$ cat src/rtl/data_ram_arbiter.sv
// data_ram_arbiter: shares the single data_ram port between the CPU data port
// (master 0) and a secondary master (master 1). Each master gets one transfer
// at a time through a req/ack handshake; the grant is round-robin or fixed
// priority, and every transfer runs IDLE -> ACCESS (1+WAIT_CYCLES) -> RESP.
module data_ram_arbiter #(
    parameter int WAIT_CYCLES = 0,
    parameter int FIX_PRIO    = 0
) (
    input  logic        clk,
    input  logic        reset,
    input  logic        m0_req,
    input  logic        m0_we,
    input  logic [31:0] m0_addr,
    input  logic [3:0]  m0_sel,
    input  logic [31:0] m0_wdata,
    output logic [31:0] m0_rdata,
    output logic        m0_ack,
    input  logic        m1_req,
    input  logic        m1_we,
    input  logic [31:0] m1_addr,
    input  logic [3:0]  m1_sel,
    input  logic [31:0] m1_wdata,
    output logic [31:0] m1_rdata,
    output logic        m1_ack,
    output logic        ram_ce,
    output logic        ram_we,
    output logic [31:0] ram_addr,
    output logic [3:0]  ram_sel,
    output logic [31:0] ram_data_o,
    input  logic [31:0] ram_data_i,
    output logic        busy_o,
    output logic        owner_o
);

    typedef enum logic [1:0] {
        IDLE   = 2'd0,
        ACCESS = 2'd1,
        RESP   = 2'd2
    } state_t;

    localparam logic [3:0] WAIT_INIT = 4'(WAIT_CYCLES);

    state_t     state, state_next;
    logic       owner, owner_next;
    logic       last_owner, last_owner_next;
    logic [3:0] wait_cnt, wait_cnt_next;
    logic       grant;
    logic       owner_we;

    // Pick the winner among the current requesters; only used in IDLE.
    always_comb begin
        grant = 1'b0;
        if (m0_req && m1_req) begin
            grant = (FIX_PRIO != 0) ? 1'b0 : ~last_owner;
        end else if (m1_req) begin
            grant = 1'b1;
        end
    end

    assign owner_we = owner ? m1_we : m0_we;

    // State, owner and wait counter registers; last_owner starts at 1 so master 0 wins the first tie.
    always_ff @(posedge clk or negedge reset) begin
        if (!reset) begin
            state      <= IDLE;
            owner      <= 1'b0;
            last_owner <= 1'b1;
            wait_cnt   <= 4'd0;
        end else begin
            state      <= state_next;
            owner      <= owner_next;
            last_owner <= last_owner_next;
            wait_cnt   <= wait_cnt_next;
        end
    end

    // Next-state logic plus the RAM-side mux and the ack pulses.
    always_comb begin
        state_next      = state;
        owner_next      = owner;
        last_owner_next = last_owner;
        wait_cnt_next   = wait_cnt;
        ram_ce          = 1'b0;
        ram_we          = 1'b0;
        ram_addr        = 32'd0;
        ram_sel         = 4'd0;
        ram_data_o      = 32'd0;
        m0_ack          = 1'b0;
        m1_ack          = 1'b0;
        case (state)
            IDLE: begin
                if (m0_req || m1_req) begin
                    owner_next      = grant;
                    last_owner_next = grant;
                    wait_cnt_next   = WAIT_INIT;
                    state_next      = ACCESS;
                end
            end
            ACCESS: begin
                ram_ce     = 1'b1;
                ram_we     = owner_we && (wait_cnt == 4'd0);
                ram_addr   = owner ? m1_addr  : m0_addr;
                ram_sel    = owner ? m1_sel   : m0_sel;
                ram_data_o = owner ? m1_wdata : m0_wdata;
                if (wait_cnt != 4'd0) begin
                    wait_cnt_next = wait_cnt - 4'd1;
                end else begin
                    state_next = RESP;
                end
            end
            RESP: begin
                m0_ack     = ~owner;
                m1_ack     = owner;
                state_next = IDLE;
            end
            default: begin
                state_next = IDLE;
            end
        endcase
    end

    // Read data is captured on the final ACCESS edge, only for the owner and only on reads.
    always_ff @(posedge clk or negedge reset) begin
        if (!reset) begin
            m0_rdata <= 32'd0;
            m1_rdata <= 32'd0;
        end else if (state == ACCESS && wait_cnt == 4'd0 && !owner_we) begin
            if (owner) begin
                m1_rdata <= ram_data_i;
            end else begin
                m0_rdata <= ram_data_i;
            end
        end
    end

    assign busy_o  = (state != IDLE);
    assign owner_o = owner;

endmodule

$ cat config.mk
export PLATFORM = asap7
export DESIGN_NAME = data_ram_arbiter
export DESIGN_NICKNAME = d
export VERILOG_FILES = /design/src/rtl/data_ram_arbiter.sv
export SDC_FILE = /design/constraint.sdc
export NUM_CORES = 1
export LEC_CHECK = 0
export BUFFER_PORTS_ARGS = -buffer_cell BUFx3_ASAP7_75t_R
export CORE_MARGIN = 1.2
export CORE_UTILIZATION = 37
export CORNER = TC
export DETAILED_ROUTE_END_ITERATION = 16
export PLACE_DENSITY = 0.73
export SYNTH_ARGS = -nofsm -noshare
export SYNTH_HDL_FRONTEND = slang
export SYNTH_SLANG_ARGS = --single-unit
$ cat constraint.sdc
# times in ps, capacitances in fF
create_clock -name clk -period 310 [get_ports clk]
set_input_delay 31 -clock clk [delete_from_list [all_inputs] [get_ports clk]]
set_output_delay 31 -clock clk [all_outputs]
set_load 3 [all_outputs]
==> flow_summary.toml, run 1 <==
[worst_setup_path]
worstPathRequired_ps = 279
critPathCaptureType = "primary output"
path_class = "flop to primary output"
arrival_ps = 277
start_kind = "flop"
crit_path_max_fanout = 16

[job]
maxCapViolCount = 0

[timing]
finalHoldViolCount = 0
finalSetupViolations = 0
maxSlewHeadroom = 0.539
fmax_mhz = 3250
finalCritPeriodShare = 0.994
layout_setup_ws_ps = 1.91
rsz0062_at_grt = "true"
skew_ps = 3.91
hold_ws_ps = 3.65
slew_viol_final = 0
worstMarginPinSlew_ps = 148
period_minus_slack_ps = 308
tns_ps = 0

[logic_synthesis]
synth-seq-cells = 72
synth-seq-area-share = 0.400
syn_inst = 553
synthTopCellsByArea = "DFFASRHQNx1 40%, AND2x2 18%, AO21x1 10%"
synth-xor-area-share = 0
synth_fa_ha_area_frac = 0
synth.distinct_cells = 23
synth-compound-area-share = 0.200
synth_comb_area_leader = "simple AND/OR/NAND/NOR gates"
yosys.area.top_type = "DFFASRHQNx1"
yosys_warnings = 1
yosys.area_share.simple = 0.291
synth_area_um2 = 68.2
synth_top_area_share = 0.400
syn_area_per_cell_um2 = 0.123

[clock_tree]
clock_latency_ps = 61
clockRootBuffer = "BUFx4"
cts_sinks = 72
numCtsBuffers = 9
h-tree-depth = 3
cts_buffer_depth = 2
path_clk_slew_ps = 24
cts_tree = "built"

[pwr]
powerDensity_nw_per_um2 = 22100
ir_drop_mv = 4.82
power.total_mw = 2.37
p_leak_nw = 97.9

[die]
initial_core_util = 0.382
dieHeight_um = 16.0
die_w_um = 16.0
io_pins = 312
rows = 49
dieArea_um2 = 255
fp.coreArea_um2 = 179

[detailed_routing]
routed-wl-m3_um = 818
firstDrtPassIters = 4
wl_m2_um = 654
dr.first_iter.drc_count = 135
vias = 6220
wl_per_cell_um = 1.92
ant_nets = 0
viasPerCell = 5.83
drc_errors = 0
routed_wl_mm = 2.05
wl_m4_um = 434

[cells_and_area]
post-route-util = 0.601
area_growth_pct = 57.2
design_area_um2 = 107
final_common_cell = "BUFx3"
fin_nets = 1138
drive_above_1_share = 0.611
instances_no_fill = 1067
most-common-layout-cells = "293 x BUFx3, 129 x AND2x2, 78 x AO21x1"
antennaDiodeCount = 0

[place]
place.gp.congestion = 0.574
placed_area_um2 = 99.1
dp_slack_ps = 36.6
io_buffers = 311
post-place-cells = 1008
dpl.hpwl_mm = 1.60

[global_route]
grt_pass1_wl_mm = 3.15
grt-ovfl-total = 0
grt_max_degree = 52
grt_usage = 0.0945
grt_pass1_vias = 6044

[outcome]
outcome = "finished, final reports clean"

[hold_path]
hold_path_class = "input pin to async pin"
-- logic make-up after synthesis --
family	after synthesis
buffers and inverters	114
AO/OA/AOI/OAI	144
other	1
AND/OR/NAND/NOR	222
flip-flops	72
-- per-layer routing --
layer	part of all wire	vias to the layer above	track usage
M7	0	-	0
M6	0	0	0
M5	0.069	0	0.0424
M4	0.21	136	0.0932
M3	0.40	531	0.160
M2	0.32	3088	0.177
M1	-	2465	-
-- synth_stat cells --
library cell    n
TIEHIx1         1
AO21x1         78
NOR3x1          1
BUFx3           8
AO21x2         28
OR5x1           1
AND5x2          1
AND3x1          7
OA211x2         3
AND5x1          1
OR2x2           1
BUFx2          23
NOR2x1         35
BUFx6f          5
DFFASRHQNx1    72
BUFx12f         4
NAND2x1        35
AOI211x1        1
INVx1          74
AND4x1          1
AND2x2        138
NAND3x1         1
OA21x2         34
-- sequential cells by signal (all words and copies together) (netlist names) --
register	flops
state	2
m0_rdata	32
wait_cnt	4
last_owner	1
m1_rdata	32
owner_o	1
-- power breakdown --
group	leakage (nW)	internal, mW	switching (mW)
registers	13.0	0.461	0.0939
logic	82.5	0.895	0.728
clock network	2.34	0.0999	0.0966
-- worst paths after layout --
kind,from,to,slack [ps],cells after the start
min reg2reg,wait_cnt[3],wait_cnt[3],66,1
max in group asynchronous,reset,m0_rdata[25],215,3
max reg2reg,owner_o,m1_rdata[11],19,6
min in group clk,ram_data_i[0],m0_rdata[0],4,3
max,owner_o,ram_addr[2],2,6
min,reset,m1_rdata[8],4,2
-- repair_timing --
item,in CTS,in global routing
gates resized for setup,11,48
hold buffers,33,2
setup buffers,3,0
pin swaps,1,6
setup endpoints to repair,70,70
hold endpoints to repair,109,3
gates cloned,2,3
-- critical path, stage by stage, from the launching register on --
cell and delay (ps):
DFFASRHQNx1 68, BUFx10 33, BUFx6f 24, AND2x2 24, AO21x1 21, AND2x2 19, BUFx3 21
-- cell type report --
class | count | area, µm²
Fill cell | 935 | 71.3
Timing Repair Buffer | 369 | 34.8
Multi-Input combinational cell | 366 | 34.0
Sequential cell | 72 | 27.3
Inverter | 74 | 3.31
Tie cell | 72 | 3.15
Tap cell | 98 | 2.86
Clock buffer | 13 | 1.60
Clock inverter | 3 | 0.248
Power figures use the tool's default switching activity.
==> run 2, diff against run 1 <==
--- a/config.mk
+++ b/config.mk
@@ -10,7 +10,7 @@
 export CORE_UTILIZATION = 37
 export CORNER = TC
 export DETAILED_ROUTE_END_ITERATION = 16
-export PLACE_DENSITY = 0.73
+export PLACE_DENSITY = 0.71
 export SYNTH_ARGS = -nofsm -noshare
 export SYNTH_HDL_FRONTEND = slang
 export SYNTH_SLANG_ARGS = --single-unit
==> flow_summary.toml, run 2 (same netlist as run 1, synthesis figures left out) <==
[outcome]
outcome = "finished with violations"
violations = "negative setup slack"

[global_route]
grt_pass1_vias = 6070
grt-ovfl-total = 0
grt_usage = 0.0975
grt_max_degree = 41
grt_pass1_wl_mm = 3.21

[timing]
hold_ws_ps = 4.96
slew_viol_final = 0
maxSlewHeadroom = 0.634
finalCritPeriodShare = 1.01
finalHoldViolCount = 0
layout_setup_ws_ps = -4.11
rsz0062_at_grt = "true"
skew_ps = 3.96
period_minus_slack_ps = 314
fmax_mhz = 3180
worstMarginPinSlew_ps = 117
finalSetupViolations = 25

[pwr]
power.total_mw = 2.37
ir_drop_mv = 4.37
powerDensity_nw_per_um2 = 22000
p_leak_nw = 97.7

[detailed_routing]
firstDrtPassIters = 3
dr.first_iter.drc_count = 81
vias = 6308
wl_m2_um = 685
ant_nets = 0
routed_wl_mm = 2.12
wl_m4_um = 414
wl_per_cell_um = 1.97
routed-wl-m3_um = 892
viasPerCell = 5.84
drc_errors = 0

[hold_path]
hold_path_class = "input pin to flop"

[worst_setup_path]
cp_cell_sequence = "BUFx12 -> INVx8 -> BUFx10 -> AO21x1 -> AND2x2 -> BUFx3"
slowest_delay_ps = 72
crit_path_max_fanout = 25
path_class = "flop to primary output"
start_kind = "flop"
critPathCaptureType = "primary output"
r2r_setup_slack_ps = 8
cp_slowest_cell = "DFFASRHQNx1"
arrival_ps = 283
worstPathRequired_ps = 279

[cells_and_area]
most-common-layout-cells = "312 x BUFx3, 134 x AND2x2, 78 x AO21x1"
reg_top3 = "m0_rdata x32, m1_rdata x32, wait_cnt x4"
area_growth_pct = 57.6
post-route-util = 0.602
multi_input_area_um2 = 33.8
instances_no_fill = 1080
fin_nets = 1152
antennaDiodeCount = 0
num-fill-cells = 916
drive_above_1_share = 0.617
final_common_cell = "BUFx3"
register_area_um2 = 27.3

[die]
fp.coreArea_um2 = 179
initial_core_util = 0.382
dieArea_um2 = 255
io_pins = 312
dieHeight_um = 16.0
die_w_um = 16.0
rows = 49

[job]
maxCapViolCount = 0

[place]
place.gp.congestion = 0.568
dpl.hpwl_mm = 1.65
io_buffers = 311
post-place-cells = 1013
dp_slack_ps = 25.0

[clock_tree]
path_clk_slew_ps = 24
clockRootBuffer = "BUFx4"
cts_tree = "built"
h-tree-depth = 3
cts_sinks = 72
clock_latency_ps = 62
cts_buffer_depth = 2
numCtsBuffers = 9
## run 2: cell type report
class	instances	area share
clock inverter	4	0.00325
sequential	72	0.254
tap	98	0.0266
multi-input combinational	366	0.314
tie	72	0.0293
clock buffer	11	0.0118
inverter	74	0.0312
timing repair buffer	383	0.330
## run 2: critical path: cells and delay by family (launching register included)
kind            cells  cell delay, ps
simple gates        1              20
flops               1              72
compound gates      1              21
buf+inv             4              97
## run 2: worst paths after layout
| path | from | to | cells past startpoint |
|---|---|---|---|
| setup / recovery | owner_o | ram_addr[26] | 6 |
| hold / removal | ram_data_i[10] | m1_rdata[10] | 3 |
| setup reg to reg | owner_o | m1_rdata[3] | 6 |
| hold reg to reg | wait_cnt[3] | wait_cnt[3] | 1 |
| max in group asynchronous | reset | m1_rdata[0] | 4 |
| min in group asynchronous | reset | m0_rdata[24] | 3 |
## run 2: power by group
group	internal, mW	leakage, nW	total [mW]	switching (mW)
sequential	0.461	13.0	0.562	0.101
clock	0.0800	1.96	0.178	0.0978
combinational	0.899	82.7	1.63	0.727
total	1.44	97.7	2.37	0.926
## run 2: timing repair
action,CTS,global route
hold buffers,35,5
pin swaps,0,6
gates resized for setup,20,29
gates cloned,3,3
setup buffers,3,4
setup endpoints to repair,70,92
hold endpoints to repair,101,6
## run 2: per-layer routing
layer | vias up | part of all wire | track usage
M6 | 0 | 0 | 0
M7 | - | 0 | 0
M3 | 567 | 0.42 | 0.172
M2 | 3114 | 0.32 | 0.189
M5 | 0 | 0.062 | 0.0388
M1 | 2492 | - | -
M4 | 135 | 0.19 | 0.0840
## run 2: per-stage QoR
| stage | instance area [µm²] | TNS [ps] |
|---|---|---|
| finish | 108 | -45.2 |
| global route | 108 | -543 |
| CTS | 105 | -1.58 |
| detailed placement | 99.6 | 0 |
| global placement | 99.6 | 0 |
| floorplan | 71.4 | 0 |
==> run 3, diff against run 2 <==
--- a/config.mk
+++ b/config.mk
@@ -5,12 +5,13 @@
 export SDC_FILE = /design/constraint.sdc
 export NUM_CORES = 1
 export LEC_CHECK = 0
+export ABC_AREA = 1
 export BUFFER_PORTS_ARGS = -buffer_cell BUFx3_ASAP7_75t_R
 export CORE_MARGIN = 1.2
 export CORE_UTILIZATION = 37
 export CORNER = TC
 export DETAILED_ROUTE_END_ITERATION = 16
-export PLACE_DENSITY = 0.71
+export PLACE_DENSITY = 0.66
 export SYNTH_ARGS = -nofsm -noshare
 export SYNTH_HDL_FRONTEND = slang
 export SYNTH_SLANG_ARGS = --single-unit
==> flow_summary.toml, run 3 <==
[outcome]
outcome = "finished with violations"
violations = "negative setup slack"

[pwr]
p_leak_nw = 95.7
power.total_mw = 2.81
ir_drop_mv = 6.97
powerDensity_nw_per_um2 = 24200

[logic_synthesis]
synth.distinct_cells = 22
async_flop_share = 1.00
synthTopCellsByArea = "DFFASRHQNx1 35%, OA21x2 18%, NAND3x1 14%"
ys.flop_type = "DFFASRHQNx1"
synth_common_cells = "136 x OA21x2, 72 x DFFASRHQNx1, 71 x INVx1, 71 x NAND2x1, 68 x OAI21x1"
synth-seq-cells = 72
yosys_warnings = 1
synth.most_common_cell = "OA21x2"
syn_inst = 561
synth_top_area_share = 0.354
synth-seq-area-share = 0.354
yosys.area.top_type = "DFFASRHQNx1"
syn_area_per_cell_um2 = 0.138
synth_area_um2 = 77.1

[worst_setup_path]
arrival_ps = 287
worstPathRequired_ps = 279
start_kind = "flop"
startpoint = "state[0]"
slowest_delay_ps = 64
critPathCaptureType = "primary output"
worst_path_most_repeated_cell = "OA21x2"
cp_cell_sequence = "BUFx3 -> NOR2x2 -> BUFx24 -> OA21x2 -> OA21x2 -> BUFx6f"
cp_slowest_cell = "DFFASRHQNx1"
path_class = "flop to primary output"
rr_startpoint = "state[0]"
crit_path_max_fanout = 39

[timing]
slew_viol_final = 0
finalHoldViolCount = 0
rsz0062_at_grt = "true"
maxSlewHeadroom = 0.427
worstMarginPinSlew_ps = 183
period_minus_slack_ps = 318
finalCritPeriodShare = 1.02
tns_ps = -135
hold_ws_ps = 6.20
fmax_mhz = 3150
finalSetupViolations = 27
layout_setup_ws_ps = -7.60
skew_ps = 3.22

[cells_and_area]
most-common-layout-cells = "290 x BUFx3, 136 x OA21x2, 72 x DFFASRHQNx1, 72 x TIEHIx1"
multi_input_area_um2 = 41.5
drive_above_1_share = 0.557
register_area_um2 = 27.3
antennaDiodeCount = 0
reg_top3 = "m0_rdata x32, m1_rdata x32, wait_cnt x4"
design_area_um2 = 116
post-route-util = 0.577
final_common_cell = "BUFx3"
num-fill-cells = 1098
fin_nets = 1148
area_growth_pct = 50.8

[place]
place.gp.congestion = 0.548
io_buffers = 311
dpl.hpwl_mm = 1.88
placed_area_um2 = 108

[global_route]
m2_usage = 0.219
grt_usage = 0.0986
grt_max_degree = 71
busiest_layer = "M2"
grt-ovfl-total = 0
grtUsagem4 = 0.0476
grt_pass1_wl_mm = 3.54
m3_usage = 0.190
grt_pass1_vias = 6278

[die]
rows = 52
fp.coreArea_um2 = 202
dieArea_um2 = 284
dieHeight_um = 16.8
initial_core_util = 0.383
io_pins = 312
die_w_um = 16.8

[clock_tree]
cts_sinks = 72
path_clk_slew_ps = 23
clockRootBuffer = "BUFx4"
numCtsBuffers = 9
h-tree-depth = 3
cts_buffer_depth = 2
cts_tree = "built"
clock_latency_ps = 62

[detailed_routing]
wl_per_cell_um = 2.25
routed_wl_mm = 2.43
dr.first_iter.drc_count = 71
viasPerCell = 6.34
ant_nets = 0
vias = 6870
firstDrtPassIters = 3
drc_errors = 0

[hold_path]
hp-start = "ram_data_i[18]"
hold_path_class = "input pin to flop"

[job]
maxCapViolCount = 0
-- run 3: what timing repair did --
item / in CTS / in global routing
resized for setup: 3 / 49
cloned: 0 / 1
hold buffers: 37 / 0
setup buffers: 8 / 3
endpoints found under the hold margin: 98 / 0
pin swaps: 0 / 1
setup endpoints to repair: 70 / 70
-- run 3: layer usage --
metal	wire length (µm)	vias to the layer above
M5	100	0
M3	1110	520
M2	891	3633
M1	-	2597
M6	0	0
M7	0	-
M4	333	120
-- run 3: per-stage QoR --
| step | cells | setup slack [ps] |
|---|---|---|
| floorplan | 632 | 66.1 |
| global placement | 1019 | 39.0 |
| detailed placement | 1019 | 34.6 |
| CTS | 1080 | 0.0922 |
| global route | 1083 | -13.0 |
| finish | 1083 | -7.60 |
-- run 3: final cells by class --
type | count | share of cell area
clock buffers | 15 | 0.0148
clock inverters | 1 | 0.000752
inverters | 76 | 0.0299
multi-input cells | 365 | 0.357
flip-flops and latches | 72 | 0.235
well taps | 104 | 0.0261
tie cells | 72 | 0.0271
repair buffers | 378 | 0.310
-- run 3: cell families after synthesis --
family | Yosys count | share of synthesized area
compound gates | 210 | 0.291
simple gates | 155 | 0.247
buf+inv | 123 | 0.107
flops | 72 | 0.354
other cells | 1 | 0.000567
-- run 3: worst max-delay path: cells and delay by family (launching register included) --
family          cells  cell delay (ps)
compound gates      2               52
buf+inv             3               74
flops               1               64
simple gates        1               18
-- run 3: worst paths after layout --
kind	to	slack, ps	depth (start not counted)
worst max-delay path	ram_data_o[26]	-8	6
worst min-delay path	m1_rdata[18]	6	4
worst max register to register	m1_rdata[9]	5	8
worst min register to register	last_owner	58	1
max in group asynchronous	wait_cnt[0]	214	5
min in group asynchronous	m0_rdata[15]	15	4
-- run 3: where the power goes --
part | internal [mW] | switching [mW] | total (mW)
combinational | 1.02 | 1.12 | 2.14
clock | 0.101 | 0.0942 | 0.195
sequential | 0.429 | 0.0444 | 0.474
